File: src/rtl/alu_seq_unit_if.sv
// ---------------------------------------------------------------------------
// alu_seq_unit_if
//   Bundle between the control unit (master) and the ALU stage (slave).
//
//   Handshake: the master raises start with alu_a/alu_b/alu_op valid. The
//   request is taken on a rising clk edge where start==1 and busy==0.
//   While busy==1 start is ignored, not queued. done is a one-cycle pulse
//   marking alu_out/z_flag as new. The master must re-check busy before
//   each new request.
//
//   Signals
//     alu_a, alu_b  operand A / operand B              (master -> slave)
//     alu_op        3-bit operation code               (master -> slave)
//     start         request strobe                     (master -> slave)
//     alu_out       registered result                  (slave -> master)
//     z_flag        alu_out == 0                       (slave -> master)
//     busy          multiply in progress               (slave -> master)
//     done          result-valid pulse                 (slave -> master)
// ---------------------------------------------------------------------------
interface alu_seq_unit_if #(
   parameter int WIDTH = 18
);
   logic [WIDTH-1:0] alu_a;
   logic [WIDTH-1:0] alu_b;
   logic [2:0]       alu_op;
   logic             start;
   logic [WIDTH-1:0] alu_out;
   logic             z_flag;
   logic             busy;
   logic             done;

   modport master (
      output alu_a, alu_b, alu_op, start,
      input  alu_out, z_flag, busy, done
   );

   modport slave (
      input  alu_a, alu_b, alu_op, start,
      output alu_out, z_flag, busy, done
   );
endinterface

File: src/rtl/alu_seq_unit.sv
// ---------------------------------------------------------------------------
// alu_seq_unit
//   Datapath ALU stage. Single-cycle ops (pass, add, sub, inc, dec, clear)
//   finish on the accept edge. MUL is a shift-add multiply that processes
//   one multiplier bit per cycle. It has a fixed latency of WIDTH cycles and
//   does not terminate early.
//
//   Ports
//     clk        rising-edge clock
//     rstn       synchronous active-low reset
//     bus        alu_seq_unit_if.slave (operands, opcode, start, results)
//     state_dbg  current FSM state (0 = IDLE, 1 = MUL)
// ---------------------------------------------------------------------------
module alu_seq_unit #(
   parameter int WIDTH = 18,
   parameter int CNT_W = 5
) (
   input  logic               clk,
   input  logic               rstn,
   alu_seq_unit_if.slave      bus,
   output logic [0:0]         state_dbg
);

   localparam logic [0:0] ST_IDLE = 1'b0;
   localparam logic [0:0] ST_MUL  = 1'b1;

   localparam logic [2:0] OP_PASS_A = 3'b000;
   localparam logic [2:0] OP_ADD    = 3'b001;
   localparam logic [2:0] OP_SUB    = 3'b010;
   localparam logic [2:0] OP_MUL    = 3'b011;
   localparam logic [2:0] OP_INC    = 3'b100;
   localparam logic [2:0] OP_DEC    = 3'b101;
   localparam logic [2:0] OP_PASS_B = 3'b110;
   localparam logic [2:0] OP_CLR    = 3'b111;

   localparam logic [CNT_W-1:0] LAST_ITER = CNT_W'(WIDTH - 1);

   logic [0:0]       state;
   logic [WIDTH-1:0] a_sh;
   logic [WIDTH-1:0] b_sh;
   logic [WIDTH-1:0] acc;
   logic [CNT_W-1:0] cnt;
   logic [WIDTH-1:0] out_q;
   logic             z_q;
   logic             busy_q;
   logic             done_q;

   logic [WIDTH-1:0] acc_next;
   logic [WIDTH-1:0] single_res;

   // One shift-add step. The sum wraps at WIDTH bits, so only the low half
   // of the product is kept.
   always_comb begin
      acc_next = acc;
      if (b_sh[0]) acc_next = acc + a_sh;
   end

   always_comb begin
      single_res = '0;
      case (bus.alu_op)
         OP_PASS_A: single_res = bus.alu_a;
         OP_ADD:    single_res = bus.alu_a + bus.alu_b;
         OP_SUB:    single_res = bus.alu_a - bus.alu_b;
         OP_INC:    single_res = bus.alu_a + WIDTH'(1);
         OP_DEC:    single_res = bus.alu_a - WIDTH'(1);
         OP_PASS_B: single_res = bus.alu_b;
         OP_CLR:    single_res = '0;
         default:   single_res = '0;   // OP_MUL does not use this path
      endcase
   end

   always_ff @(posedge clk) begin
      if (!rstn) begin
         state  <= ST_IDLE;
         a_sh   <= '0;
         b_sh   <= '0;
         acc    <= '0;
         cnt    <= '0;
         out_q  <= '0;
         z_q    <= 1'b1;
         busy_q <= 1'b0;
         done_q <= 1'b0;
      end else begin
         done_q <= 1'b0;
         case (state)
            ST_IDLE: begin
               if (bus.start) begin
                  if (bus.alu_op == OP_MUL) begin
                     a_sh   <= bus.alu_a;
                     b_sh   <= bus.alu_b;
                     acc    <= '0;
                     cnt    <= '0;
                     busy_q <= 1'b1;
                     state  <= ST_MUL;
                  end else begin
                     out_q  <= single_res;
                     z_q    <= (single_res == '0);
                     done_q <= 1'b1;
                  end
               end
            end
            ST_MUL: begin
               acc  <= acc_next;
               a_sh <= a_sh << 1;
               b_sh <= b_sh >> 1;
               cnt  <= cnt + CNT_W'(1);
               // The WIDTH-th step publishes the accumulator including
               // this step's addend.
               if (cnt == LAST_ITER) begin
                  out_q  <= acc_next;
                  z_q    <= (acc_next == '0);
                  done_q <= 1'b1;
                  busy_q <= 1'b0;
                  state  <= ST_IDLE;
               end
            end
            default: state <= ST_IDLE;
         endcase
      end
   end

   assign bus.alu_out = out_q;
   assign bus.z_flag  = z_q;
   assign bus.busy    = busy_q;
   assign bus.done    = done_q;
   assign state_dbg   = state;

endmodule

File: src/flat_wrapper.sv
// flat-port wrapper written by rule: the top's interface ports become plain ports
module alu_seq_unit_flat 
#(
   parameter int WIDTH = 18,
   parameter int CNT_W = 5
)
  (clk, rstn, state_dbg, bus_alu_a, bus_alu_b, bus_alu_op, bus_start, bus_alu_out, bus_z_flag, bus_busy, bus_done);
  alu_seq_unit_if #(.WIDTH(WIDTH)) bus_i ();
  input  logic clk;
  input  logic rstn;
  output logic [0:0] state_dbg;
  input wire logic [$bits(bus_i.alu_a)-1:0] bus_alu_a;
  input wire logic [$bits(bus_i.alu_b)-1:0] bus_alu_b;
  input wire logic [$bits(bus_i.alu_op)-1:0] bus_alu_op;
  input wire logic [$bits(bus_i.start)-1:0] bus_start;
  output wire logic [$bits(bus_i.alu_out)-1:0] bus_alu_out;
  output wire logic [$bits(bus_i.z_flag)-1:0] bus_z_flag;
  output wire logic [$bits(bus_i.busy)-1:0] bus_busy;
  output wire logic [$bits(bus_i.done)-1:0] bus_done;
  assign bus_i.alu_a = bus_alu_a;
  assign bus_i.alu_b = bus_alu_b;
  assign bus_i.alu_op = bus_alu_op;
  assign bus_i.start = bus_start;
  assign bus_alu_out = bus_i.alu_out;
  assign bus_z_flag = bus_i.z_flag;
  assign bus_busy = bus_i.busy;
  assign bus_done = bus_i.done;
  alu_seq_unit #(.WIDTH(WIDTH), .CNT_W(CNT_W)) u_core (.clk(clk), .rstn(rstn), .bus(bus_i), .state_dbg(state_dbg));
endmodule
File: config.mk
export PLATFORM = asap7
export DESIGN_NAME = alu_seq_unit_flat
export DESIGN_NICKNAME = d
export VERILOG_FILES = /design/src/rtl/alu_seq_unit_if.sv /design/src/rtl/alu_seq_unit.sv /design/src/flat_wrapper.sv
export SDC_FILE = /design/constraint.sdc
export NUM_CORES = 1
export LEC_CHECK = 0
export BUFFER_PORTS_ARGS = -buffer_cell BUFx4_ASAP7_75t_R
export CAP_MARGIN = 15
export CORE_MARGIN = 0.5
export CORE_UTILIZATION = 50
export CORNER = TC
export CTS_BUF_LIST = BUFx16f_ASAP7_75t_R
export CTS_CLUSTER_DIAMETER = 5
export DETAILED_ROUTE_END_ITERATION = 6
export PLACE_DENSITY = 0.7
export SYNTH_ARGS = -nofsm -noshare
export SYNTH_HDL_FRONTEND = slang
export SYNTH_SLANG_ARGS = --single-unit
File: constraint.sdc
# times in ps, capacitances in fF
create_clock -name clk -period 705 [get_ports clk]
set_input_delay 35.25 -clock clk [delete_from_list [all_inputs] [get_ports clk]]
set_output_delay 35.25 -clock clk [all_outputs]
set_load 1 [all_outputs]
==> reports/qor.csv, run 1 <==
stage,metric,value,unit
yosys,Avg Synthesized Cell Area,0.1202,sq um
yosys,proportion of register bits with asynchronous set or reset after synthesis,0,%
drt,Via-to-Cell Ratio,8.098,
global_routing,global-route wire length before repair,3856,microns
drt,count of nets left with antenna violations after detail routing,0,
timing,final worst path period need,567.0,ps
final_layout,Fillers,1176,
power_and_ir_drop,Power Total,0.0004634,W
placed_design,Routability Congestion,0.6055,
critical_path,worst reg2reg endpoint,u_core.bus.alu_out[16],
power_and_ir_drop,power density of the placed cells,3773,mW/mm^2
critical_path,critical path startpoint category,input port,
power_and_ir_drop,largest voltage drop on the vdd net,1.856,mV
yosys,net count after synthesis,994,
drt,count of routing violations after the opening detailed-route iteration,225,
status,result of the run,completed,
final_layout,growth of design area from synthesis to finish,7.600,%
placed_design,worst slack at placement,92.09,ps
timing,final worst path period share,80.43,%
yosys,sequential fraction of the synthesis area,20.69,%
yosys,number of storage elements in the synthesis netlist,81,
timing,Final Skew,4.110,ps
die,die height,16.11,microns
critical_path,Crit Path Class,input port to register,
die,starting density of the core,51.02,%
global_routing,overall overflow remaining after global route,0,
die,number of top-level design ports,64,
final_layout,area of all placed cells without fillers,122.8,sq um
yosys,most area-hungry cell type in the Yosys netlist,DFFHQNx1,
drt,Initial DRT Pass Iterations,4,
min_path,hold_sp,bus_alu_a[17],
placed_design,port bufs,63,
timing,Total Neg Setup Slack,0,ps
cts,clock tree buffer depth,2,
yosys,adder and majority gate portion of the synthesized area,2.772,%
yosys,count of warnings emitted by yosys,1,
cts,Clock Tree Root,BUFx16f,
yosys,share of the synthesized area in the top cell type,20.69,%
critical_path,flop-to-flop setup slack,161,ps
yosys,Unique masters post-synth,45,
critical_path,Critical Path End,u_core.bus.z_flag,
yosys,post-synthesis share of cell area spent on xor and xnor gates,8.175,%
cts,CTS H-Tree Depth,3,
cts,clock tree from TritonCTS,done,
critical_path,depth of the worst register-to-register path,16,
timing,minimum setup slack in the final design,138.0,ps
cts,clock tree sinks,81,
cts,clock latency of the later-clocked register in the worst-skew pair,50,ps
yosys,ys flop type,DFFHQNx1,
cts,clock-pin transition on the worst setup and hold timing paths,13,ps
yosys,top cells by area in the synthesized netlist,"DFFHQNx1 21%, AND2x2 5.6%, AO21x1 5.5%",
timing,number of pins exceeding their max-slew limit in the final report,0,
job,Max Cap Violations,0,
die,number of placement rows,55,
drt,routed vias,8722,
placed_design,HPWL after DPL,1836,microns
drt,"wirelength, routed",2475,microns
timing,upper clock frequency limit,1764,MHz
yosys,gate count after technology mapping,950,
critical_path,CP startpoint,bus_alu_op[2],
cts,Post-CTS Repair Setup Buffers,0,
power_and_ir_drop,leakage power of the design,111.5,nW
critical_path,Crit. End Element,register,
die,placeable core region,223.7,sq um
timing,"Hold Violations, Final",0,
timing,count of final setup violators,0,
cts,hold buffers post-CTS,0,
critical_path,Worst R2R Start,u_core.a_sh[0],
die,horizontal die dimension,16.11,microns
final_layout,share of post-route cells with drive strength above 1,41.47,%
timing,slew at the pin closest to its max-slew limit,220.7,ps
cts,number of gates resized after cts,0,
yosys,"basic-gate share of the synthesized area counting and, or, nand and nor cells",26.06,%
min_path,Hold/Removal Path Class,input port to register,
global_routing,largest net degree at the start of global routing,52,
yosys,area fraction in compound gates after synthesis,33.58,%
critical_path,arrival time worst endpoint,601,ps
timing,unrepaired setup endpoints after global routing,no,
critical_path,maximum fanout along the worst path,33,
global_routing,Global Route Usage Sum,11.47,%
final_layout,Ant. Diodes,0,
cts,clock buffers created by TritonCTS,9,
placed_design,placed cell areas,118.9,sq um
timing,Max-slew headroom,31.04,%
yosys,synthesized cell area,114.1,sq um
final_layout,number of nets in the finished design,1006,
global_routing,via count of the first global-routing pass,7552,
yosys,combinational family with the most area after synthesis,compound AO/OA/AOI/OAI gates,
drt,wire length per cell,2.298,microns
critical_path,required time of the worst setup path,739,ps
die,area of the die,259.5,sq um
drt,total DRC errors in the routed layout,0,
==> cell usage after synthesis (21+ instances only) <==
library cell  instances
OR3x1                27
BUFx2                59
OR2x2                27
AOI21x1              26
AND3x1               24
DFFHQNx1             81
OA222x2              34
MAJx2                21
AO21x1               72
OA21x2               47
AND2x2               73
INVx1               101
XNOR2x2              38
NOR2x1               65
NAND2x1              49
OA211x2              25
==> metrics by stage <==
| step | instances | util (%) | hold WS (ps) |
|---|---|---|---|
| finish | 1077 | 54.90 | 37.78 |
| global route | 1077 | 54.90 | 38.89 |
| CTS | 1077 | 54.90 | 35.73 |
| detailed placement | 1061 | 53.14 | 62.76 |
| global placement | 1061 | 53.14 | 63.91 |
| floorplan | 950 | - | 44.86 |
==> cell families after synthesis <==
kind of cell / count (synthesis)
and+or+nand+nor: 320
AOI/OAI and AO/OA: 298
buffers and inverters: 170
DFF: 81
xor gates and xnor gates: 58
adders and majority gates: 23
==> flip-flops by register name, indices dropped and copies added (netlist names) <==
| register | flops |
|---|---|
| u_core.bus.z_flag | 1 |
| u_core.bus.done | 1 |
| u_core.b_sh | 18 |
| u_core.acc | 18 |
| u_core.cnt | 5 |
| u_core.bus.busy | 1 |
| u_core.a_sh | 18 |
| u_core.bus.alu_out | 18 |
| u_core.state_dbg | 1 |
==> cells in the final DEF, fill, tap and decap left out, drive strengths merged, types with 3 or more instances in the layout <==
master / Yosys / layout
MAJ: 21 / 21
OA222: 34 / 34
OA22: 4 / 4
XNOR2: 40 / 40
INV: 101 / 106
OA31: 11 / 11
OR3: 28 / 28
NOR3: 12 / 12
OAI22: 9 / 9
XOR2: 18 / 18
AOI221: 5 / 5
AOI211: 8 / 8
OAI21: 14 / 14
AND4: 18 / 18
AOI22: 13 / 13
AND3: 24 / 24
OR2: 27 / 27
AND2: 73 / 73
AND5: 3 / 3
NOR2: 65 / 65
AOI21: 26 / 26
AO211: 9 / 9
DFFHQN: 81 / 81
OR5: 6 / 6
AO32: 5 / 5
AO21: 73 / 73
OA211: 25 / 25
OA21: 47 / 47
OR4: 13 / 13
BUF: 69 / 81
NAND2: 49 / 49
AO221: 9 / 9
==> area by class of cell <==
cell class	instances	area (sq um)	share of cell area, %
multi-input cells	699	80.58	65.61
flip-flops and latches	81	23.63	19.24
repair buffers	70	7.042	5.734
inverters	101	4.432	3.609
clock buffers	11	3.528	2.873
well taps	110	3.208	2.612
clock inverters	5	0.3937	0.3205
==> power breakdown <==
group / switching, W / internal [W] / leakage [nW]
Combinational: 0.0000727 / 0.0000689 / 87.5
Clock: 0.0000638 / 0.000110 / 6.06
Sequential: 0.00000380 / 0.000144 / 17.9
==> layer usage <==
metal  up-vias  track usage (%)  routed length (microns)
M6           0                0                        0
M5           0            1.711                       31
M1        3406                -                        -
M7           -                0                        0
M4          39            2.313                      232
M2        4793            30.06                     1045
M3         484            21.84                     1166
==> worst min path at each step <==
stage	end	slack [ps]	cells after the start
6_report	u_core.a_sh[17]	38	4
5_1_grt	u_core.a_sh[17]	39	4
4_1_cts	u_core.a_sh[17]	36	4
3_5_place_dp	u_core.bus.alu_out[16]	63	1
3_3_place_gp	u_core.bus.alu_out[16]	64	1
2_1_floorplan	u_core.bus.done	45	2
==> critical path, cell delays in order <==
cell and delay, ps:
BUFx4 46, NOR2x1 47, NAND2x1 55, AO21x1 32, NAND2x1 14, FAx1 33
OA21x2 35, AO211x2 32, AO211x2 33, AO21x1 28, AND3x1 28, OA31x2 30
AND5x1 42, AND5x1 42, AND4x1 31, OA31x2 29
No activity file was read; power rests on OpenSTA's default activity.
==> inputs of run 2 (changes only) <==
--- a/config.mk
+++ b/config.mk
@@ -13,7 +13,7 @@
 export CTS_BUF_LIST = BUFx16f_ASAP7_75t_R
 export CTS_CLUSTER_DIAMETER = 5
 export DETAILED_ROUTE_END_ITERATION = 6
-export PLACE_DENSITY = 0.7
+export PLACE_DENSITY = 0.73
 export SYNTH_ARGS = -nofsm -noshare
 export SYNTH_HDL_FRONTEND = slang
 export SYNTH_SLANG_ARGS = --single-unit
==> constraint.sdc (replaced) <==
# times in ps, capacitances in fF
create_clock -name clk -period 480 [get_ports clk]
set_input_delay 24 -clock clk [delete_from_list [all_inputs] [get_ports clk]]
set_output_delay 24 -clock clk [all_outputs]
set_load 1 [all_outputs]
==> run 2 against run 1 <==
  * The run now ends with setup timing unresolved
  * Utilization up 6.8 points
  * First-iteration DRC count down 12%
  * Count of clock-buffer cells in the layout down 1
  * Final cell count up 15%
  * Sequential cell count unchanged
  * Critical path depth unchanged
  * Combinational power up 78%
  * Global-route usage up 0.65 points
  * Non-clock buffer count up 165
  * Hold slack worse by 11 ps
  * Via count up 7.5%
  * Sequential share of layout area down 2.1 points
  * Largest cell class unchanged
  * Largest power group is now combinational cells
==> reports/qor.csv, run 2 (synthesized netlist as in run 1, its figures left out) <==
stage,metric,value,unit,change
timing,Total Neg Setup Slack,-58.15,ps,-58.15 ps
timing,"Hold Violations, Final",0,,unchanged
final_layout,final core utilization,61.66,%,+6.8 points
critical_path,worst reg2reg endpoint,u_core.bus.z_flag,,
drt,wire length per cell,2.093,microns,-8.9%
cts,number of gates resized after cts,0,,unchanged
status,result of the run,"finished, violations left",,
timing,Max-slew headroom,29.22,%,-1.8 points
final_layout,share of post-route cells with drive strength above 1,50.44,%,+9.0 points
final_layout,"commonest non-fill, non-tap cells in the layout","163 x BUFx3, 98 x INVx1, 80 x DFFHQNx1",,
global_routing,Global Route Usage Sum,12.11,%,+0.65 points
timing,number of pins exceeding their max-slew limit in the final report,0,,unchanged
cts,hold buffers post-CTS,0,,unchanged
critical_path,list of cells traversed by the critical path,OR2x2 -> INVx2 -> FAx1 -> OAI21x1 -> AO221x1 -> OA211x2 -> AOI211x1 -> OR2x2 -> MAJx2 -> MAJx2 -> XOR2x2 -> AND2x2 -> XNOR2x2 -> OR5x1 -> NOR3x1 -> OA31x2,,
final_layout,"commonest non-fill, non-tap cell in the layout",BUFx3,,
placed_design,Cells after DPL,1223,,+15%
placed_design,port bufs,63,,unchanged
cts,clock tree sinks,81,,unchanged
drt,routed vias,9373,,+7.5%
placed_design,Routability Congestion,0.5941,,-1.9%
drt,"wirelength, routed",2600,microns,+5.1%
critical_path,maximum fanout along the worst path,2,,-94%
die,starting density of the core,51.02,%,unchanged
power_and_ir_drop,leakage power of the design,136.1,nW,+22%
cts,clock tree buffer depth,2,,unchanged
min_path,Hold/Removal Path Class,input port to register,,
critical_path,Crit. End Element,register,,
cts,clock buffers created by TritonCTS,9,,unchanged
cts,clock-pin transition on the worst setup and hold timing paths,12,ps,about the same
power_and_ir_drop,power density of the placed cells,5147,mW/mm^2,+36%
drt,routed length on M3,1293,microns,+11%
die,number of top-level design ports,64,,unchanged
final_layout,Fillers,1212,,+3.1%
timing,smallest hold slack,26.82,ps,-10.97 ps
status,violations in the final reports,setup timing,,
critical_path,depth of the worst register-to-register path,16,,unchanged
die,area of the die,259.5,sq um,unchanged
critical_path,cell family with most CP delay,compound AO/OA/AOI/OAI gates,,
final_layout,Ant. Diodes,0,,unchanged
min_path,Min-Delay Endpoint,u_core.a_sh[17],,
timing,minimum setup slack in the final design,-21.24,ps,-159.2 ps
global_routing,largest net degree at the start of global routing,54,,+3.8%
drt,M4 routed WL,242,microns,+4.3%
timing,Final Skew,5.053,ps,+0.9436 ps
final_layout,number of nets in the finished design,1171,,+16%
global_routing,overall overflow remaining after global route,0,,unchanged
cts,CTS H-Tree Depth,3,,unchanged
final_layout,non-filler instance count after layout,1242,,+15%
timing,slew at the pin closest to its max-slew limit,226.5,ps,+5.827 ps
cts,clock tree from TritonCTS,done,,
power_and_ir_drop,largest voltage drop on the vdd net,2.656,mV,+43%
die,number of placement rows,55,,unchanged
final_layout,area of all placed cells without fillers,137.9,sq um,+12%
timing,unrepaired setup endpoints after global routing,yes,,
timing,final worst path period share,104.4,%,
critical_path,arrival time worst endpoint,537,ps,-64 ps
critical_path,slowest library cell on the worst path,DFFHQNx1,,
critical_path,Worst R2R Start,u_core.a_sh[0],,
cts,clock latency of the later-clocked register in the worst-skew pair,50,ps,about the same
drt,post-route M2 wirelength,1033,microns,-1.1%
min_path,hold_sp,bus_alu_a[17],,
drt,Initial DRT Pass Iterations,4,,unchanged
critical_path,flop-to-flop setup slack,-21,ps,-182 ps
global_routing,via count of the first global-routing pass,8329,,+10%
critical_path,total buffers and inverters traversed by the critical path,1,,unchanged
critical_path,Crit Path Class,register to register,,
die,placeable core region,223.7,sq um,unchanged
job,Max Cap Violations,0,,unchanged
timing,final worst path period need,501.2,ps,
critical_path,longest individual stage delay on the worst path,54,ps,about the same
drt,total DRC errors in the routed layout,0,,unchanged
timing,count of final setup violators,3,,+3
placed_design,HPWL after DPL,2018,microns,+9.9%
final_layout,growth of design area from synthesis to finish,20.85,%,
drt,count of routing violations after the opening detailed-route iteration,198,,-12%
drt,count of nets left with antenna violations after detail routing,0,,unchanged
critical_path,required time of the worst setup path,516,ps,-223 ps
drt,Via-to-Cell Ratio,7.547,,-6.8%
die,horizontal die dimension,16.11,microns,unchanged
cts,Clock Tree Root,BUFx16f,,
timing,upper clock frequency limit,1995,MHz,
min_path,hold-critical path depth,4,,unchanged
global_routing,global-route wire length before repair,4080,microns,+5.8%
critical_path,critical path startpoint category,register,,
placed_design,placed cell areas,133.8,sq um,+13%
die,die height,16.11,microns,unchanged
## run 2: cell types whose count changed in the layout (fill, tap and decap cells not counted), moves of 2 or more
| cell | change |
|---|---|
| NAND2x2 | +2 |
| BUFx6f | +9 |
| INVx1 | -3 |
| BUFx3 | +156 |
| NAND2x1 | -2 |
| INVx2 | +4 |
## run 2: worst max path at each step
stage,start,slack [ps],to,cells past startpoint
5_1_grt,u_core.acc[0],-34,u_core.bus.z_flag,16
6_report,u_core.a_sh[0],-21,u_core.bus.z_flag,16
2_1_floorplan,u_core.a_sh[0],-28,u_core.bus.z_flag,16
3_5_place_dp,bus_alu_b[3],-53,u_core.bus.z_flag,15
4_1_cts,u_core.a_sh[0],-17,u_core.bus.alu_out[16],16
3_3_place_gp,bus_alu_b[3],-47,u_core.bus.z_flag,15
## run 2: worst reg2reg max path, stage delays in order (launching register included)
cell	delay, ps
DFFHQNx1	54
OR2x2	25
INVx2	9
FAx1	33
OAI21x1	22
AO221x1	38
OA211x2	44
AOI211x1	16
OR2x2	23
MAJx2	25
MAJx2	27
XOR2x2	23
AND2x2	20
XNOR2x2	35
OR5x1	49
NOR3x1	16
OA31x2	28
## run 2: power by group
part / switching, W / internal (W)
Sequential: 0.00000408 / 0.000212
Clock: 0.0000932 / 0.000148
Combinational: 0.000118 / 0.000135
Total: 0.000215 / 0.000495
## run 2: per-stage QoR
step | setup WS, ps | power [W]
after floorplan | -28.22 | 0.0003955
after global placement | -47.09 | 0.0004710
after detailed placement | -52.97 | 0.0004728
after CTS | -17.24 | 0.0007102
after global routing | -33.77 | 0.0007278
final | -21.24 | 0.0007100
## run 2: final cells by class
cell class	instances	area [sq um]	share of cell area [%]
inverters	101	4.461	3.234
flip-flops and latches	81	23.63	17.13
well taps	110	3.208	2.325
multi-input cells	699	80.76	58.55
clock buffers	10	3.208	2.325
repair buffers	235	22.00	15.95
clock inverters	6	0.6707	0.4862
## run 2: what timing repair did
item	4_1_cts	5_1_grt
pin swaps	15	6
endpoints found under the setup margin	3	3
setup buffers	0	3
## run 2: routing by layer
| layer | up-vias | GRT usage, % | part of all wire [%] |
|---|---|---|---|
| M4 | 42 | 2.208 | 9.3 |
| M6 | 0 | 0 | 0 |
| M3 | 496 | 24.89 | 50 |
| M7 | - | 0 | 0 |
| M5 | 0 | 1.540 | 1.2 |
| M1 | 3737 | - | - |
| M2 | 5098 | 30.01 | 40 |
==> inputs of run 3 (changes only) <==
--- a/config.mk
+++ b/config.mk
@@ -13,7 +13,7 @@
 export CTS_BUF_LIST = BUFx16f_ASAP7_75t_R
 export CTS_CLUSTER_DIAMETER = 5
 export DETAILED_ROUTE_END_ITERATION = 6
-export PLACE_DENSITY = 0.73
+export PLACE_DENSITY_LB_ADDON = 0.3
 export SYNTH_ARGS = -nofsm -noshare
 export SYNTH_HDL_FRONTEND = slang
 export SYNTH_SLANG_ARGS = --single-unit
==> run 3 against run 2 <==
  * The flow still finishes with violations (setup timing)
  * Global-route usage grew 0.26 points
  * Sequential power barely moved
  * Combinational power about the same
  * Clock power rose by 2%
  * Die area stayed put
  * Clock skew decreased by 0.51 ps
  * Sequential share of layout area is 0.058 points lower
  * First-iteration DRC count rose by 15%
  * Register-to-register slack got worse by 2 ps
  * Largest power group unchanged
==> reports/qor.csv, run 3 (synthesized netlist as in run 1, its figures left out) <==
stage,metric,value,unit,change
placed_design,port bufs,63,,unchanged
drt,M4 routed WL,237,microns,-2.1%
timing,"Hold Violations, Final",0,,unchanged
cts,clock buffers created by TritonCTS,9,,unchanged
timing,Final Skew,4.542,ps,-0.5116 ps
power_and_ir_drop,largest voltage drop on the vdd net,2.728,mV,+2.7%
power_and_ir_drop,leakage power of the design,137.1,nW,+0.74%
power_and_ir_drop,share of total power in sequential cells,30.2,%,-0.2 points
cts,CTS H-Tree Depth,3,,unchanged
final_layout,share of post-route cells with drive strength above 1,50.79,%,+0.35 points
critical_path,Crit Path Class,register to register,,
die,area of the die,259.5,sq um,unchanged
timing,unrepaired setup endpoints after global routing,yes,,
drt,Via-to-Cell Ratio,7.623,,+1.0%
global_routing,overall overflow remaining after global route,0,,unchanged
cts,clock tree buffer depth,2,,unchanged
timing,final worst path period need,503.5,ps,+2.267 ps
final_layout,growth of design area from synthesis to finish,21.25,%,
final_layout,"commonest non-fill, non-tap cell in the layout",BUFx3,,
status,result of the run,"finished, violations left",,
critical_path,maximum fanout along the worst path,2,,unchanged
placed_design,Cells after DPL,1231,,+0.65%
die,placeable core region,223.7,sq um,unchanged
job,Max Cap Violations,0,,unchanged
cts,clock tree sinks,81,,unchanged
die,starting density of the core,51.02,%,unchanged
critical_path,arrival time worst endpoint,540,ps,+3 ps
drt,total DRC errors in the routed layout,0,,unchanged
power_and_ir_drop,internal power,0.0004967,W,+0.33%
final_layout,number of nets in the finished design,1179,,+0.68%
placed_design,HPWL after DPL,2030,microns,+0.63%
global_routing,global-route wire length before repair,4153,microns,+1.8%
final_layout,final core utilization,61.86,%,+0.21 points
die,number of placement rows,55,,unchanged
power_and_ir_drop,share of power burned in the clock network,34.2,%,+0.3 points
drt,routed vias,9529,,+1.7%
final_layout,non-filler instance count after layout,1250,,+0.64%
global_routing,largest net degree at the start of global routing,46,,-15%
drt,count of routing violations after the opening detailed-route iteration,228,,+15%
timing,count of final setup violators,3,,unchanged
drt,count of nets left with antenna violations after detail routing,0,,unchanged
timing,slew at the pin closest to its max-slew limit,227.9,ps,+1.353 ps
drt,routed length on M3,1291,microns,-0.15%
power_and_ir_drop,switching share of power,30.57,%,+0.32 points
global_routing,via count of the first global-routing pass,8543,,+2.6%
die,number of top-level design ports,64,,unchanged
timing,smallest hold slack,26.35,ps,-0.4698 ps
critical_path,required time of the worst setup path,517,ps,about the same
drt,"wirelength, routed",2633,microns,+1.3%
final_layout,"commonest non-fill, non-tap cells in the layout","172 x BUFx3, 99 x INVx1, 80 x DFFHQNx1",,
power_and_ir_drop,part of the total power dissipated in combinational logic,35.6,%,about the same
final_layout,Ant. Diodes,0,,unchanged
cts,Clock Tree Root,BUFx16f,,
critical_path,Crit. End Element,register,,
timing,Max-slew headroom,28.80,%,-0.42 points
cts,clock tree from TritonCTS,done,,
power_and_ir_drop,Power Total,0.0007156,W,+0.79%
die,die height,16.11,microns,unchanged
drt,post-route M2 wirelength,1058,microns,+2.4%
global_routing,Global Route Usage Sum,12.37,%,+0.26 points
placed_design,Routability Congestion,0.5993,,+0.88%
timing,number of pins exceeding their max-slew limit in the final report,0,,unchanged
critical_path,critical path startpoint category,register,,
power_and_ir_drop,power density of the placed cells,5170,mW/mm^2,+0.45%
power_and_ir_drop,sw power,0.0002188,W,+1.8%
drt,wire length per cell,2.106,microns,+0.62%
die,horizontal die dimension,16.11,microns,unchanged
timing,final worst path period share,104.9,%,+0.47 points
cts,clock-pin transition on the worst setup and hold timing paths,12,ps,about the same
status,violations in the final reports,setup timing,,
cts,clock latency of the later-clocked register in the worst-skew pair,50,ps,about the same
timing,upper clock frequency limit,1986,MHz,-0.45%
cts,hold buffers post-CTS,0,,unchanged
min_path,Hold/Removal Path Class,input port to register,,
timing,minimum setup slack in the final design,-23.51,ps,-2.267 ps
drt,Initial DRT Pass Iterations,4,,unchanged
placed_design,worst slack at placement,-61.79,ps,-8.820 ps
## run 3: cell count changes in the layout (fill, tap and decap cells not counted), sizes merged
cell,before,now
INV,106,107
BUF,245,253
CKINVDC,1,0
## run 3: worst max-delay path, cell delays in order (launching register included)
cell      delay (ps)
DFFHQNx1          53
OR2x2             27
INVx2              9
FAx1              34
OAI21x1           23
AO221x1           38
OA211x2           44
AOI211x1          16
OR2x2             24
MAJx2             26
MAJx2             27
XOR2x2            23
AND2x2            20
XNOR2x2           36
OR5x1             46
NOR3x1            18
OA31x2            27
## run 3: what timing repair did
item	4_1_cts	5_1_grt
setup buffers	1	2
resized for setup	0	1
pin swaps	16	10
endpoints found under the setup margin	3	5
## run 3: area by class of cell
type	count	area (sq um)
Clock buffer	10	3.208
Clock inverter	6	0.4811
Sequential cell	81	23.63
Tap cell	110	3.208
Timing Repair Buffer	243	22.64
Multi-Input combinational cell	699	80.77
Inverter	101	4.461
Fill cell	1259	85.32
## run 3: per-stage QoR
stage          setup TNS [ps]  cell area [sq um]
2_1_floorplan          -64.12              114.6
3_3_place_gp           -256.3              134.4
3_5_place_dp           -282.3              134.4
4_1_cts                -48.41              138.2
5_1_grt                -87.32              138.4
6_report               -66.50              138.4
## run 3: path summary, 6_finish.rpt
kind / cells after the start / slack (ps) / end / start
hold reg to reg: 1 / 63 / u_core.bus.alu_out[16] / u_core.bus.alu_out[16]
setup / recovery: 16 / -24 / u_core.bus.z_flag / u_core.acc[0]
hold / removal: 4 / 26 / u_core.a_sh[17] / bus_alu_a[17]
setup reg to reg: 16 / -24 / u_core.bus.z_flag / u_core.acc[0]
## run 3: power by group through the flow
| stage | combinational [W] | clock, W | sequential [W] |
|---|---|---|---|
| after floorplan | 0.000175 | 0 | 0.000220 |
| after global placement | 0.000251 | 0 | 0.000221 |
| after detailed placement | 0.000253 | 0 | 0.000221 |
| after CTS | 0.000254 | 0.000245 | 0.000216 |
| after global routing | 0.000265 | 0.000252 | 0.000216 |
| final | 0.000255 | 0.000245 | 0.000216 |
## run 3: routing by layer
layer	vias up	GRT usage (%)	part of all wire (%)
M7	-	0	0
M4	53	1.502	9.0
M6	0	0	0
M1	3752	-	-
M2	5190	31.08	40
M5	0	2.442	1.7
M3	534	25.01	49
